## src/rtl/hazard_scoreboard_if.sv

```systemverilog
// Forwarding-producer bundle between the ID stage and the hazard scoreboard.
// master = ID-stage driver, slave = scoreboard.
interface hazard_scoreboard_if #(
    parameter int CNT_W = 16
);
    logic             id_valid;
    logic             id_kill;
    logic [4:0]       id_rs1;
    logic [4:0]       id_rs2;
    logic             id_use_rs1;
    logic             id_use_rs2;
    logic [4:0]       id_rd;
    logic             id_RegWrite;
    logic             id_MemRead;
    logic [2:0]       id_NPCOp;
    logic [4:0]       ID_EX_rd;
    logic [4:0]       EX_MEM_rd;
    logic [4:0]       MEM_WB_rd;
    logic             ID_EX_RegWrite;
    logic             EX_MEM_RegWrite;
    logic             MEM_WB_RegWrite;
    logic             ID_EX_MemRead;
    logic             EX_MEM_MemRead;
    logic             stall;
    logic [CNT_W-1:0] stall_cnt;

    modport master (
        output id_valid, id_kill, id_rs1, id_rs2,
        output id_use_rs1, id_use_rs2, id_rd,
        output id_RegWrite, id_MemRead, id_NPCOp,
        input  ID_EX_rd, EX_MEM_rd, MEM_WB_rd,
        input  ID_EX_RegWrite, EX_MEM_RegWrite,
        input  MEM_WB_RegWrite,
        input  ID_EX_MemRead, EX_MEM_MemRead,
        input  stall, stall_cnt
    );

    modport slave (
        input  id_valid, id_kill, id_rs1, id_rs2,
        input  id_use_rs1, id_use_rs2, id_rd,
        input  id_RegWrite, id_MemRead, id_NPCOp,
        output ID_EX_rd, EX_MEM_rd, MEM_WB_rd,
        output ID_EX_RegWrite, EX_MEM_RegWrite,
        output MEM_WB_RegWrite,
        output ID_EX_MemRead, EX_MEM_MemRead,
        output stall, stall_cnt
    );
endinterface

```

## src/rtl/hazard_scoreboard.sv

```systemverilog
// Tracks in-flight destinations ID/EX..MEM/WB and raises the
// load-use / branch-operand stall that forwarding cannot cover.
module hazard_scoreboard #(
    parameter int CNT_W = 16
) (
    input  logic                clk,
    input  logic                rst,
    hazard_scoreboard_if.slave  bus
);
    typedef struct packed {
        logic [4:0] rd;
        logic       regWrite;
        logic       memRead;
    } entry_t;

    localparam logic [2:0] NPC_BRANCH = 3'b001;
    localparam logic [2:0] NPC_JUMP   = 3'b010;
    localparam logic [2:0] NPC_JALR   = 3'b100;

    entry_t           idEx;
    entry_t           exMem;
    entry_t           memWb;
    entry_t           idEntry;
    logic [CNT_W-1:0] cnt;

    logic isBranch;
    logic exHit;
    logic memHit;
    logic loadUse;
    logic brEx;
    logic brLd;
    logic stall;
    logic bubble;

    always_comb begin
        idEntry.rd       = bus.id_rd;
        idEntry.regWrite = bus.id_RegWrite && (bus.id_rd != 5'd0);
        idEntry.memRead  = bus.id_MemRead;
    end

    assign isBranch = (bus.id_NPCOp == NPC_BRANCH) ||
                      (bus.id_NPCOp == NPC_JUMP)   ||
                      (bus.id_NPCOp == NPC_JALR);

    // rd==0 entries never carry regWrite, so x0 cannot match.
    assign exHit =
        idEx.regWrite &&
        ((bus.id_use_rs1 && idEx.rd == bus.id_rs1) ||
         (bus.id_use_rs2 && idEx.rd == bus.id_rs2));

    assign memHit =
        exMem.regWrite &&
        ((bus.id_use_rs1 && exMem.rd == bus.id_rs1) ||
         (bus.id_use_rs2 && exMem.rd == bus.id_rs2));

    assign loadUse = exHit && idEx.memRead;
    assign brEx    = isBranch && exHit;
    assign brLd    = isBranch && memHit && exMem.memRead;

    assign stall  = bus.id_valid && !bus.id_kill &&
                    (loadUse || brEx || brLd);
    assign bubble = stall || bus.id_kill || !bus.id_valid;

    always_ff @(posedge clk or posedge rst) begin
        if (rst) begin
            idEx  <= '0;
            exMem <= '0;
            memWb <= '0;
            cnt   <= '0;
        end else begin
            memWb <= exMem;
            exMem <= idEx;
            idEx  <= bubble ? entry_t'('0) : idEntry;
            if (stall && (cnt != {CNT_W{1'b1}}))
                cnt <= cnt + 1'b1;
        end
    end

    assign bus.ID_EX_rd        = idEx.rd;
    assign bus.ID_EX_RegWrite  = idEx.regWrite;
    assign bus.ID_EX_MemRead   = idEx.memRead;
    assign bus.EX_MEM_rd       = exMem.rd;
    assign bus.EX_MEM_RegWrite = exMem.regWrite;
    assign bus.EX_MEM_MemRead  = exMem.memRead;
    assign bus.MEM_WB_rd       = memWb.rd;
    assign bus.MEM_WB_RegWrite = memWb.regWrite;
    assign bus.stall           = stall;
    assign bus.stall_cnt       = cnt;
endmodule

```

## src/flat_wrapper.sv

```systemverilog
// flat-port wrapper written by rule: the top's interface ports become plain ports
module hazard_scoreboard_flat 
#(
    parameter int CNT_W = 16
)
  (clk, rst, bus_id_valid, bus_id_kill, bus_id_rs1, bus_id_rs2, bus_id_use_rs1, bus_id_use_rs2, bus_id_rd, bus_id_RegWrite, bus_id_MemRead, bus_id_NPCOp, bus_ID_EX_rd, bus_EX_MEM_rd, bus_MEM_WB_rd, bus_ID_EX_RegWrite, bus_EX_MEM_RegWrite, bus_MEM_WB_RegWrite, bus_ID_EX_MemRead, bus_EX_MEM_MemRead, bus_stall, bus_stall_cnt);
  hazard_scoreboard_if #(.CNT_W(CNT_W)) bus_i ();
  input  logic clk;
  input  logic rst;
  input wire logic [$bits(bus_i.id_valid)-1:0] bus_id_valid;
  input wire logic [$bits(bus_i.id_kill)-1:0] bus_id_kill;
  input wire logic [$bits(bus_i.id_rs1)-1:0] bus_id_rs1;
  input wire logic [$bits(bus_i.id_rs2)-1:0] bus_id_rs2;
  input wire logic [$bits(bus_i.id_use_rs1)-1:0] bus_id_use_rs1;
  input wire logic [$bits(bus_i.id_use_rs2)-1:0] bus_id_use_rs2;
  input wire logic [$bits(bus_i.id_rd)-1:0] bus_id_rd;
  input wire logic [$bits(bus_i.id_RegWrite)-1:0] bus_id_RegWrite;
  input wire logic [$bits(bus_i.id_MemRead)-1:0] bus_id_MemRead;
  input wire logic [$bits(bus_i.id_NPCOp)-1:0] bus_id_NPCOp;
  output wire logic [$bits(bus_i.ID_EX_rd)-1:0] bus_ID_EX_rd;
  output wire logic [$bits(bus_i.EX_MEM_rd)-1:0] bus_EX_MEM_rd;
  output wire logic [$bits(bus_i.MEM_WB_rd)-1:0] bus_MEM_WB_rd;
  output wire logic [$bits(bus_i.ID_EX_RegWrite)-1:0] bus_ID_EX_RegWrite;
  output wire logic [$bits(bus_i.EX_MEM_RegWrite)-1:0] bus_EX_MEM_RegWrite;
  output wire logic [$bits(bus_i.MEM_WB_RegWrite)-1:0] bus_MEM_WB_RegWrite;
  output wire logic [$bits(bus_i.ID_EX_MemRead)-1:0] bus_ID_EX_MemRead;
  output wire logic [$bits(bus_i.EX_MEM_MemRead)-1:0] bus_EX_MEM_MemRead;
  output wire logic [$bits(bus_i.stall)-1:0] bus_stall;
  output wire logic [$bits(bus_i.stall_cnt)-1:0] bus_stall_cnt;
  assign bus_i.id_valid = bus_id_valid;
  assign bus_i.id_kill = bus_id_kill;
  assign bus_i.id_rs1 = bus_id_rs1;
  assign bus_i.id_rs2 = bus_id_rs2;
  assign bus_i.id_use_rs1 = bus_id_use_rs1;
  assign bus_i.id_use_rs2 = bus_id_use_rs2;
  assign bus_i.id_rd = bus_id_rd;
  assign bus_i.id_RegWrite = bus_id_RegWrite;
  assign bus_i.id_MemRead = bus_id_MemRead;
  assign bus_i.id_NPCOp = bus_id_NPCOp;
  assign bus_ID_EX_rd = bus_i.ID_EX_rd;
  assign bus_EX_MEM_rd = bus_i.EX_MEM_rd;
  assign bus_MEM_WB_rd = bus_i.MEM_WB_rd;
  assign bus_ID_EX_RegWrite = bus_i.ID_EX_RegWrite;
  assign bus_EX_MEM_RegWrite = bus_i.EX_MEM_RegWrite;
  assign bus_MEM_WB_RegWrite = bus_i.MEM_WB_RegWrite;
  assign bus_ID_EX_MemRead = bus_i.ID_EX_MemRead;
  assign bus_EX_MEM_MemRead = bus_i.EX_MEM_MemRead;
  assign bus_stall = bus_i.stall;
  assign bus_stall_cnt = bus_i.stall_cnt;
  hazard_scoreboard #(.CNT_W(CNT_W)) u_core (.clk(clk), .rst(rst), .bus(bus_i));
endmodule
```

## config.mk

```make
export PLATFORM = ihp-sg13g2
export DESIGN_NAME = hazard_scoreboard_flat
export DESIGN_NICKNAME = d
export VERILOG_FILES = /design/src/rtl/hazard_scoreboard_if.sv /design/src/rtl/hazard_scoreboard.sv /design/src/flat_wrapper.sv
export SDC_FILE = /design/constraint.sdc
export NUM_CORES = 1
export LEC_CHECK = 0
export ABC_AREA = 0
export BUFFER_PORTS_ARGS = -buffer_cell sg13g2_buf_2
export CORE_ASPECT_RATIO = 0.7
export CORE_MARGIN = 22
export CORE_UTILIZATION = 55
export DETAILED_ROUTE_END_ITERATION = 6
export GPL_TIMING_DRIVEN = 1
export PLACE_DENSITY_LB_ADDON = 0.15
export SYNTH_ARGS = -nofsm -noshare
export SYNTH_HDL_FRONTEND = slang
export SYNTH_SLANG_ARGS = --single-unit
```

## constraint.sdc

```tcl
create_clock -name clk -period 2.6 [get_ports clk]
set_input_delay 0.13 -clock clk [delete_from_list [all_inputs] [get_ports clk]]
set_output_delay 0.13 -clock clk [all_outputs]
set_load 0.01 [all_outputs]
```

======== Word level (Yosys, flattened, before mapping) ========
Index checks and enable logic that the tools add are counted.
W data, S select, Z words.
word-level totals
  bits in registers ....................... 36
  input bits .............................. 26
  output and inout bits ................... 37
  word-level logic and storage cells ...... 44
operators by class
  add/sub/neg operators ................... 1
  equal/unequal tests ..................... 8
  muxes and demuxes ....................... 1
  reduce and logical (&&, ||, !) cells .... 25
operators with widths
  operator                 count
  $eq A5 B5 Y1             4
  $add A16 B1 Y16 const B  1
  $ne A16 B16 Y1 const B   1
  $logic_and A1 B1 Y1      14
  $logic_or A1 B1 Y1       8
  $mux W7                  1
  $reduce_bool A5 Y1       1
  $eq A3 B1 Y1 const B     1
  $eq A3 B2 Y1 const B     1
  $eq A3 B3 Y1 const B     1
  $logic_not A1 Y1         2

======== Depth between registers and ports, before layout ========
Gate-level depths: netlist of the first run.
  word-level depth ........................ 11
  mapped depth ............................ 7

======== Least setup slack after synthesis of the first run ========
Ideal clock, no wire load.
  path kind ............................... register to register
  start point ............................. reg u_core.exMem, in the netlist u_core.bus.EX_MEM_rd[4]
  end point ............................... reg u_core.cnt[14], in the netlist u_core.bus.stall_cnt[14]
  arrival ................................. 1,147 ps
  slack ................................... 1,331 ps
  cell stages (with the launch flop) ...... 7
  buffers on the path ..................... 0
  cells stage by stage .................... dfrbpq_1 xor2_1 nor4_1 a22oi_1 or4_2 a21oi_1 mux2_1
on the way
  longest elaborated chain between the ends .. 9
RTL lines
  item                                           RTL line                                          text
  start: declaration                             hazard_scoreboard.sv:21                           entry_t exMem;
  start signal: assignment                       hazard_scoreboard.sv:72                           exMem <= idEx;
  $eq A5 B5 Y1, on equally long branches         hazard_scoreboard.sv:53, hazard_scoreboard.sv:54
  $logic_and A1 B1 Y1, on equally long branches  hazard_scoreboard.sv:53, hazard_scoreboard.sv:54
  $logic_or A1 B1 Y1 *                           hazard_scoreboard.sv:53                           ((bus.id_use_rs1 && exMem.rd == bus.id_rs1) ||
  $logic_and A1 B1 Y1 *                          hazard_scoreboard.sv:52                           exMem.regWrite &&
  $logic_and A1 B1 Y1 * (2 in series)            hazard_scoreboard.sv:58                           assign brLd = isBranch && memHit && exMem.memRead;
  $logic_or A1 B1 Y1 *                           hazard_scoreboard.sv:61                           (loadUse || brEx || brLd);
  $logic_and A1 B1 Y1 *                          hazard_scoreboard.sv:60                           assign stall = bus.id_valid && !bus.id_kill &&
  $logic_and A1 B1 Y1 *                          hazard_scoreboard.sv:74                           if (stall && (cnt != {CNT_W{1'b1}}))
  end signal: assignment                         hazard_scoreboard.sv:75                           cnt <= cnt + 1'b1;
  end: declaration                               hazard_scoreboard.sv:24                           logic [CNT_W-1:0] cnt;
Mark *: on every way between the ends. The rest lies on a longest branch, timed or not.
A chain may end at the register's enable or synchronous reset.

======== Worst setup path in the final report of the first run ========
  start point ............................. reg u_core.exMem, in the netlist u_core.bus.EX_MEM_rd[0]
  end point ............................... reg u_core.cnt[1], in the netlist u_core.bus.stall_cnt[1]
The elaborated chain is that of the path after synthesis.

==> out/results.txt, run 1 <==
Area of the multi-input gates -> 1340 um^2
Type of the worst setup path -> flip-flop to flip-flop
WL final -> 6.15 mm
Synth area leaders -> dfrbpq_1 56%, xor2_1 9.7%, and2_1 5.2%
Max Clock Freq -> 674 MHz
Worst-Skew Late Latency -> 220 ps
1st-iter DRT viols -> 53
Hold_ws -> 56.6 ps
Post-CTS Resized -> 0
# hold bufs at CTS -> 0
Flops & latches, synth -> 36
# IOs -> 63
Gr usage total -> 6.27%
PwrDens -> 278 nW/um^2
Top cells by count, synth -> 36 x dfrbpq_1, 21 x xor2_1, 18 x and2_1
Mapped Avg Cell Area -> 20.2 um^2
Final Hold Vio Count -> 0
Worst hold path depth -> 2
Sequential share of the synthesized area -> 56.0%
Setup Viol. Count Final -> 0
Register area -> 1760 um^2
DRC -> 0
Synth top area share -> 56.0%
Peak VDD IR -> 0.00210 V
Layout Skew -> 3.85 ps
Startpoint types -> flip-flop
Worst slew pin tran -> 364 ps
CP arrival -> 1580 ps
Mapped Nets -> 182
P&R area growth vs syn -> 23.4%
Slew Viols, Final -> 0
Setup TNS -> 0 ps
Post-DRT Antenna Nets -> 0
Gr ovfl total -> 0
Setup Fix Bufs, Post-CTS -> 0
Synth Cell Area -> 3150 um^2
Die Wd -> 134 um
Tap cells -> 0
WL/cell -> 26.3 um
Total CTS buffers -> 9
Site Rows -> 16
Max_cap viols -> 0
Fill count -> 260
Status -> completed
Initial Util -> 57.7%
CP endpoint kind -> flip-flop
ANT cells -> 0
Max-fanout violation count -> 0
Final period utilization -> 57.0%
Post-DP HPWL -> 5.00 mm
Largest net degree at the start of global routing -> 9
R2R depth -> 6
Maximum buffer depth of the clock tree -> 2
Core area -> 5460 um^2
P_leak -> 0.120 uW
Clock Tree Root -> buf_4
Prevailing post-synth register cell -> dfrbpq_1
Slew margin rel. -> 85.5%
H-tree levels -> 3
RSZ-0062 raised after global routing -> no
Post-synth top area cell -> dfrbpq_1
IO Port Bufs -> 62
Number of global-route vias before repair -> 1,461
Vias per std cell -> 5.73
Synth cell types -> 27
First-pass GRT wire length -> 9.50 mm
Worst Hold Class -> primary input to flip-flop
Die ar. -> 14,400 um^2
Critical Path Fanout Max -> 7
TritonCTS sink count -> 36
Antenna violations before repair -> 0
Synth warn -> 1
Reg clk slew, reported paths -> 40 ps
Final nets -> 258
Vias -> 1,340
Dominant cell by count in the synthesized netlist -> dfrbpq_1
Period minus WS final -> 1480 ps
Die span in y -> 107 um
DR pass1 iterations -> 4
Synth Instances -> 156
CP required -> 2700 ps
Routability-driven placement congestion ratio -> 0.545
Share of cells above drive strength 1 -> 34.6%
CTS tree -> done
## layer usage
layer / share of wire, % / global-route usage, % / wire length (um)
Metal5: 0 / 0 / 0
Metal4: 2.0 / 0 / 124
Metal3: 46 / 10.2 / 2810
Metal2: 52 / 15.7 / 3210
## final cells by class
type / count / area share [%]
Clock inverter: 4 / 0.560
Sequential cell: 36 / 45.4
Timing Repair Buffer: 67 / 15.4
Inverter: 6 / 0.840
Multi-Input combinational cell: 112 / 34.5
Clock buffer: 9 / 3.36
## power by group
group,total [uW],internal [uW],switching [uW]
sequential,766,759,6.84
combinational,62.8,32.4,30.4
clock,253,131,122
## flip-flops by register name (all words and copies together) (netlist names)
register                    flops
u_core.bus.stall_cnt           16
u_core.bus.ID_EX_rd             5
u_core.bus.ID_EX_MemRead        1
u_core.bus.MEM_WB_rd            5
u_core.bus.EX_MEM_rd            5
u_core.bus.EX_MEM_RegWrite      1
u_core.bus.ID_EX_RegWrite       1
u_core.bus.MEM_WB_RegWrite      1
u_core.bus.EX_MEM_MemRead       1
## placed cells by master (no fill, tap or decap)
master and count:
xnor2_1 11, a22oi_1 2, buf_4 9, o21ai_1 8, and4_2 1, or2_1 1, nand3_1 3, nand4_1 5
or4_2 2, buf_1 5, nand2b_1 2, nand2_1 5, and4_1 1, nor4_1 4, nor3_2 1, inv_1 10
dfrbpq_1 36, and2_1 18, xor2_1 21, nor2_1 4, buf_2 62, nand2b_2 1, and3_1 2, mux2_1 3
a21oi_1 9, mux2_2 1, or3_1 2, nor4_2 4, a21o_1 1
## critical path, stage by stage (launching register included)
cell and delay (ps):
dfrbpq_1 220, xor2_1 110, nor4_1 190, a22oi_1 200, nor4_2 370, o21ai_1 140
xnor2_1 130
## path summary, 6_finish.rpt
path                       slack, ps                                from                                  end
setup / recovery                1120   u_core.bus.EX_MEM_rd[0]$_DFF_PP0_  u_core.bus.stall_cnt[1]$_DFFE_PP0P_
hold / removal                    60                     bus_id_RegWrite  u_core.bus.ID_EX_RegWrite$_DFF_PP0_
setup reg to reg                1120   u_core.bus.EX_MEM_rd[0]$_DFF_PP0_  u_core.bus.stall_cnt[1]$_DFFE_PP0P_
hold reg to reg                  230  u_core.bus.ID_EX_MemRead$_DFF_PP0_  u_core.bus.EX_MEM_MemRead$_DFF_PP0_
max in group asynchronous       1810                                 rst    u_core.bus.EX_MEM_rd[3]$_DFF_PP0_
min in group asynchronous        250                                 rst  u_core.bus.stall_cnt[4]$_DFFE_PP0P_
## per-stage QoR
stage | instance area, um^2 | instances | util (%) | setup slack [ps] | total power [uW]
floorplan | 3150 | 156 | - | 1330 | 804
global placement | 3740 | 221 | 68.5 | 1200 | 836
detailed placement | 3740 | 221 | 68.5 | 1160 | 838
CTS | 3890 | 234 | 71.2 | 1100 | 1090
global route | 3890 | 234 | 71.2 | 987 | 1120
finish | 3890 | 234 | 71.2 | 1120 | 1080
## cell families (layout without fill, tap and decap cells)
family                 after synthesis  in the layout  synth area share (%)
AND/OR/NAND/NOR                     56             56                  19.5
flip-flops                          36             36                  56.0
XOR/XNOR                            32             32                  14.7
AO/OA/AOI/OAI                       20             20                  5.99
buffers and inverters                8             86                  1.50
multiplexers                         4              4                  2.36
(Power assumes the default switching activity.)
==> inputs of run 2 (changes only) <==
CORE_UTILIZATION = 51   (was 55)
clock period = 1.48 ns   (was 2.6 ns; I/O delays follow)
==> out/results.txt, run 2 (same netlist as run 1, synthesis figures left out) <==
Startpoint types -> flip-flop
Core area -> 6010 um^2 (+10%)
CP arrival -> 1520 ps (-60 ps)
WL/cell -> 26.5 um (+0.68%)
Die span in y -> 110 um (+2.3%)
IO Port Bufs -> 62 (unchanged)
Slew Viols, Final -> 0 (unchanged)
Period minus WS final -> 1420 ps (-58.9 ps)
Vias per std cell -> 5.59 (-2.4%)
Critical Path Fanout Max -> 7 (unchanged)
Routability-driven placement congestion ratio -> 0.546 (+0.28%)
Type of the worst setup path -> flip-flop to flip-flop
Metal3 WL -> 2.86 mm (+1.6%)
Final nets -> 273 (+5.8%)
Final Hold Vio Count -> 0 (unchanged)
Reg2Reg Capture Point -> u_core.bus.stall_cnt[1]$_DFFE_PP0P_
CP endpoint kind -> flip-flop
Critical path cell sequence -> and4_2 > nand4_1 > buf_2 > nor4_2 > nor4_2 > buf_2 > o21ai_1 > xnor2_1
1st-iter DRT viols -> 54 (+1.9%)
Initial Util -> 52.4% (-5.3 points)
Die Wd -> 138 um (+2.6%)
Wl on Metal2 -> 3.69 mm (+15%)
Worst path max stage delay -> 230 ps (-140 ps)
Max_cap viols -> 0 (unchanged)
Area of placed instances -> 3750 um^2 (+0.44%)
Final period utilization -> 96.2% (+39 points)
Sw Ratio -> 15.3% (+0.58 points)
Share of cells above drive strength 1 -> 35.3% (+0.73 points)
Critical path's slowest cell -> and4_2
Gr ovfl total -> 0 (unchanged)
Max FFs per register -> 16 (unchanged)
# IOs -> 63 (unchanged)
Gr usage total -> 6.12% (-0.15 points)
Max Clock Freq -> 702 MHz (+4.1%)
Net load switching power -> 295 uW (+85%)
CTS tree -> done
Combinational share of power -> 6.6% (+0.8 points)
Tap cells -> 0 (unchanged)
Maximum buffer depth of the clock tree -> 2 (unchanged)
PwrDens -> 470 nW/um^2 (+69%)
Worst Hold Class -> primary input to async pin
Placed instance count -> 223 (+0.90%)
Top delay family on crit path -> simple AND/OR/NAND/NOR gates
DRC -> 0 (unchanged)
Antenna violations before repair -> 0 (unchanged)
Metal4 wire len -> 45 um (-64%)
R2R depth -> 8 (+2)
Total power -> 1930 uW (+78%)
Clock Tree Root -> buf_4
P&R area growth vs syn -> 30.1%
Layout Skew -> 7.86 ps (+4.01 ps)
Largest net degree at the start of global routing -> 9 (unchanged)
Worst Path Buf+Inv -> 2 (+2)
Total CTS buffers -> 9 (unchanged)
DP Worst Slack -> 57.0 ps (-1100 ps)
Most frequent cells in the layout -> 65 x buf_2, 35 x dfrbpq_1, 21 x xor2_1
Final WS setup -> 56.0 ps (-1060 ps)
Setup Viol. Count Final -> 0 (unchanged)
Setup TNS -> 0 ps (unchanged)
First-pass GRT wire length -> 10.1 mm (+6.6%)
R2R Setup Slk -> 60 ps (-1060 ps)
Worst slew pin tran -> 230 ps (-135 ps)
Max-fanout violation count -> 0 (unchanged)
Worst R2R Start -> u_core.bus.stall_cnt[1]$_DFFE_PP0P_
Clock Power Share -> 23.7% (+0.3 points)
P_leak -> 0.148 uW (+23%)
Commonest non-fill, non-tap cell in the layout -> buf_2
Fraction of power consumed by sequential logic -> 69.8% (-1.0 points)
Peak VDD IR -> 0.00401 V (+90%)
Fin area -> 4100 um^2 (+5.5%)
Status -> completed
Reg clk slew, reported paths -> 40 ps (about the same)
WL final -> 6.59 mm (+7.1%)
Slew margin rel. -> 90.8% (+5.4 points)
Die ar. -> 15,100 um^2 (+4.9%)
H-tree levels -> 3 (unchanged)
Cell Int Power -> 1630 uW (+77%)
Post-DRT Antenna Nets -> 0 (unchanged)
DR pass1 iterations -> 4 (unchanged)
Number of global-route vias before repair -> 1,493 (+2.2%)
Post-DP HPWL -> 5.09 mm (+1.8%)
Vias -> 1,392 (+3.9%)
Worst-Skew Late Latency -> 220 ps (about the same)
TritonCTS sink count -> 36 (unchanged)
Site Rows -> 17 (+1)
Final Non-Filler Cells -> 249 (+6.4%)
ANT cells -> 0 (unchanged)
CP required -> 1570 ps (-1130 ps)
[run 2: repair_timing]
item                                    CTS  global route
gates resized for setup                   0             3
endpoints found under the setup margin    0            11
setup buffers                             0             6
hold buffers                              6             1
hold endpoints to repair                  6             1
[run 2: how the worst max path moves through the flow]
| stage | from | end | slack, ps | cells after the start |
|---|---|---|---|---|
| final | u_core.bus.stall_cnt[1]$_DFFE_PP0P_ | u_core.bus.stall_cnt[1]$_DFFE_PP0P_ | 60 | 8 |
| after global placement | u_core.bus.stall_cnt[0]$_DFFE_PP0P_ | u_core.bus.stall_cnt[2]$_DFFE_PP0P_ | 90 | 6 |
| after floorplan | u_core.bus.EX_MEM_rd[4]$_DFF_PP0_ | u_core.bus.stall_cnt[14]$_DFFE_PP0P_ | 210 | 6 |
| after CTS | u_core.bus.stall_cnt[0]$_DFFE_PP0P_ | u_core.bus.stall_cnt[1]$_DFFE_PP0P_ | 30 | 6 |
| after detailed placement | u_core.bus.stall_cnt[0]$_DFFE_PP0P_ | u_core.bus.stall_cnt[1]$_DFFE_PP0P_ | 60 | 6 |
| after global routing | u_core.bus.stall_cnt[1]$_DFFE_PP0P_ | u_core.bus.stall_cnt[1]$_DFFE_PP0P_ | -40 | 8 |
[run 2: worst register-to-register path, delay by kind of cell, from the launching register on]
family | cells | stage delay [ps]
flip-flops | 1 | 220
XOR/XNOR | 1 | 110
AO/OA/AOI/OAI | 1 | 130
buffers and inverters | 2 | 240
AND/OR/NAND/NOR | 4 | 590
[run 2: power groups by stage]
stage	clock network [uW]	registers, uW	logic, uW
6_report	456	1350	126
5_1_grt	507	1350	138
4_1_cts	469	1350	122
3_5_place_dp	0	1360	112
3_3_place_gp	0	1360	111
2_1_floorplan	0	1360	49.5
[run 2: routing by layer]
metal / vias up / GRT usage, % / share of wire (%)
Metal1: 749 / - / -
Metal2: 625 / 15.5 / 56
Metal3: 18 / 9.71 / 43
Metal4: 0 / 0 / 0.68
Metal5: - / 0 / 0
[run 2: cell type report]
| cell class | count | area [um^2] |
|---|---|---|
| timing repair buffer | 82 | 793 |
| clock buffer | 9 | 131 |
| clock inverter | 4 | 21.8 |
| fill | 283 | 1910 |
| multi-input combinational | 112 | 1360 |
| sequential | 36 | 1770 |
| inverter | 6 | 32.7 |
[run 2: metrics by stage]
stage / util [%] / hold WS (ps)
CTS: 66.5 / 0.0697
global route: 68.2 / 153
global placement: 62.4 / 209
finish: 68.2 / 156
detailed placement: 62.4 / 208
floorplan: - / 161
==> inputs of run 3 (changes only) <==
ABC_AREA = 1   (was 0)
==> out/results.txt, run 3 <==
Critical Path Fanout Max -> 8 (+1)
Tap cells -> 0 (unchanged)
Critical path cell sequence -> nand2_2 > nor3_2 > nand4_1 > nor3_2 > nand4_1 > nor3_2 > nand3_1 > buf_2 > buf_8 > nand3_1 > nand2_1
Top delay family on crit path -> simple AND/OR/NAND/NOR gates
Final nets -> 340 (+25%)
Clock Power Share -> 24.4% (+0.7 points)
Fin area -> 4470 um^2 (+9.0%)
DRC -> 0 (unchanged)
Max_cap viols -> 0 (unchanged)
Vias per std cell -> 5.19 (-7.2%)
CTS tree -> done
Sequential share of the synthesized area -> 54.4% (-1.6 points)
R2R Setup Slk -> -40 ps (-100 ps)
Type of the worst setup path -> flip-flop to flip-flop
Worst Path Buf+Inv -> 2 (unchanged)
ANT cells -> 0 (unchanged)
Final core area utilization -> 73.2% (+5.0 points)
Critical path's slowest cell -> dfrbpq_2
WL final -> 7.18 mm (+9.0%)
RSZ-0062 raised after global routing -> yes
Synth Cell Area -> 3240 um^2 (+2.9%)
Vias -> 1,655 (+19%)
Violated checks -> negative setup slack
H-tree levels -> 3 (unchanged)
Layout Skew -> 4.98 ps (-2.88 ps)
Fill count -> 302 (+6.7%)
Area of the multi-input gates -> 1320 um^2 (-2.5%)
Register area -> 1780 um^2 (+0.72%)
Sw Ratio -> 14.9% (-0.38 points)
PwrDens -> 436 nW/um^2 (-7.3%)
P&R area growth vs syn -> 37.9%
TritonCTS sink count -> 36 (unchanged)
Slew Viols, Final -> 0 (unchanged)
Synth area leaders -> dfrbpq_1 54%, nand2_1 7.8%, xnor2_1 6.3%
Synth warn -> 1 (unchanged)
CP arrival -> 1620 ps (+100 ps)
DR pass1 iterations -> 4 (unchanged)
Period minus WS final -> 1520 ps (+97.0 ps)
Wl on Metal2 -> 3.90 mm (+5.8%)
Startpoint types -> flip-flop
Post-synth top area cell -> dfrbpq_1
Max-fanout violation count -> 0 (unchanged)
Metal4 wire len -> 58 um (+29%)
Antenna violations before repair -> 0 (unchanged)
Prevailing post-synth register cell -> dfrbpq_1
Total CTS buffers -> 9 (unchanged)
Most frequent cells in the layout -> 68 x buf_2, 37 x buf_1, 32 x nand2_1
Post-DP HPWL -> 5.37 mm (+5.5%)
Dominant cell by count in the synthesized netlist -> dfrbpq_1
Initial Util -> 53.1% (+0.69 points)
Gr usage total -> 6.27% (+0.15 points)
Number of global-route vias before repair -> 1,667 (+12%)
Final Hold Vio Count -> 0 (unchanged)
Die Wd -> 139 um (+0.97%)
Clock Tree Root -> buf_4
WL/cell -> 22.5 um (-15%)
Slew margin rel. -> 89.6% (-1.2 points)
Area of placed instances -> 3890 um^2 (+3.8%)
# IOs -> 63 (unchanged)
Post-DRT Antenna Nets -> 0 (unchanged)
Reg clk slew, reported paths -> 40 ps (about the same)
Mapped Nets -> 221 (+21%)
Fraction of power consumed by sequential logic -> 69.3% (-0.5 points)
Worst Hold Class -> primary input to async pin
Core area -> 6110 um^2 (+1.5%)
Mapped Avg Cell Area -> 16.6 um^2 (-18%)
Largest net degree at the start of global routing -> 9 (unchanged)
CP required -> 1580 ps (about the same)
Routability-driven placement congestion ratio -> 0.548 (+0.35%)
Synth cell types -> 25 (-7.4%)
Final period utilization -> 103% (+6.6 points)
Site Rows -> 17 (unchanged)
CP endpoint kind -> flip-flop
Combinational share of power -> 6.3% (-0.3 points)
Share of cells above drive strength 1 -> 32.6% (-2.7 points)
Worst path most repeated cell -> nor3_2
Flops & latches, synth -> 36 (unchanged)
Die span in y -> 111 um (+0.86%)
Gr ovfl total -> 0 (unchanged)
Peak VDD IR -> 0.00433 V (+8.0%)
1st-iter DRT viols -> 64 (+19%)
Max FFs per register -> 16 (unchanged)
Maximum buffer depth of the clock tree -> 2 (unchanged)
Die ar. -> 15,400 um^2 (+1.8%)
Max Clock Freq -> 657 MHz (-6.4%)
Net load switching power -> 291 uW (-1.4%)
R2R depth -> 11 (+3)
Commonest non-fill, non-tap cell in the layout -> buf_2
Setup Viol. Count Final -> 10 (+10)
First-pass GRT wire length -> 10.5 mm (+3.6%)
Top cells by count, synth -> 36 x dfrbpq_1, 35 x nand2_1, 20 x inv_1
Final WS setup -> -40.9 ps (-97.0 ps)
Synth Instances -> 195 (+25%)
Synth top area share -> 54.4% (-1.6 points)
Status -> complete, but fails checks
Worst path max stage delay -> 200 ps (-30 ps)
Worst-Skew Late Latency -> 220 ps (about the same)
Cell Int Power -> 1660 uW (+1.5%)
Metal3 WL -> 3.22 mm (+13%)
IO Port Bufs -> 62 (unchanged)
Crit. path cell count -> 11 (+3)
Worst slew pin tran -> 260 ps (+30.2 ps)
P_leak -> 0.128 uW (-14%)
-- run 3: changes by cell type in the layout (fill, tap and decap cells not counted), moves of 4 or more --
cell and delta:
nand3_1 +15, xor2_1 -12, inv_1 +12, nor3_2 +4, nand2_2 +6, nor4_2 -5
buf_1 +28, dfrbpq_1 -7, nor2b_1 +8, and2_1 -18, o21ai_1 -4, nor2_1 +8
nand2_1 +27, dfrbpq_2 +7
-- run 3: worst reg2reg max path: cells and delay by family (launching register included) --
family / cells / stage delay [ps]
flops: 1 / 200
buf+inv: 2 / 210
simple gates: 9 / 1010
-- run 3: layout make-up --
class                      instances  area share (%)
clock buffer                      12            3.41
sequential                        36            39.8
multi-input combinational        133            29.6
timing repair buffer             113            24.0
inverter                          21            2.76
clock inverter                     4           0.487
-- run 3: logic make-up after synthesis --
| family | share of synthesized area, % |
|---|---|
| simple gates | 26.5 |
| flops | 54.4 |
| buf+inv | 5.65 |
| xor+xnor | 10.3 |
| compound gates | 3.13 |
-- run 3: power groups by stage --
stage	registers [uW]	clock network, uW	logic [uW]
floorplan	1370	0	46.8
global placement	1360	0	108
detailed placement	1360	0	109
CTS	1350	494	113
global route	1350	536	136
finish	1350	475	123
-- run 3: timing repair --
action	CTS	global route
resized for setup	15	11
endpoints found under the setup margin	14	17
hold buffers	2	5
setup buffers	14	15
cloned	0	0
hold endpoints to repair	2	5
pin swaps	16	10
-- run 3: stage by stage --
| step | std cells | total power, uW | hold WS (ps) | setup TNS (ps) | setup slack (ps) |
|---|---|---|---|---|---|
| 2_1_floorplan | 195 | 1410 | 162 | -1890 | -158 |
| 3_3_place_gp | 271 | 1470 | 206 | 0 | 70.4 |
| 4_1_cts | 301 | 1960 | 0.477 | -493 | -51.6 |
| 6_report | 319 | 1950 | 154 | -138 | -40.9 |
| 3_5_place_dp | 271 | 1470 | 209 | -480 | -65.0 |
| 5_1_grt | 319 | 2020 | 160 | -2010 | -171 |
-- run 3: metal layers --
layer	global-route usage, %	vias to the layer above	share of wire, %
Metal5	0	-	0
Metal4	0	0	0.81
Metal3	10.2	16	45
Metal2	15.6	742	54
Metal1	-	897	-
-- run 3: path summary, 6_finish.rpt --
kind,startpoint,endpoint
min reg2reg,u_core.bus.ID_EX_MemRead$_DFF_PP0_,u_core.bus.EX_MEM_MemRead$_DFF_PP0_
max,u_core.bus.stall_cnt[0]$_DFFE_PP0P_,u_core.bus.stall_cnt[8]$_DFFE_PP0P_
min,rst,u_core.bus.EX_MEM_rd[1]$_DFF_PP0_
max reg2reg,u_core.bus.stall_cnt[0]$_DFFE_PP0P_,u_core.bus.stall_cnt[8]$_DFFE_PP0P_
min in group clk,bus_id_valid,u_core.bus.ID_EX_MemRead$_DFF_PP0_
max in group asynchronous,rst,u_core.bus.ID_EX_rd[2]$_DFF_PP0_
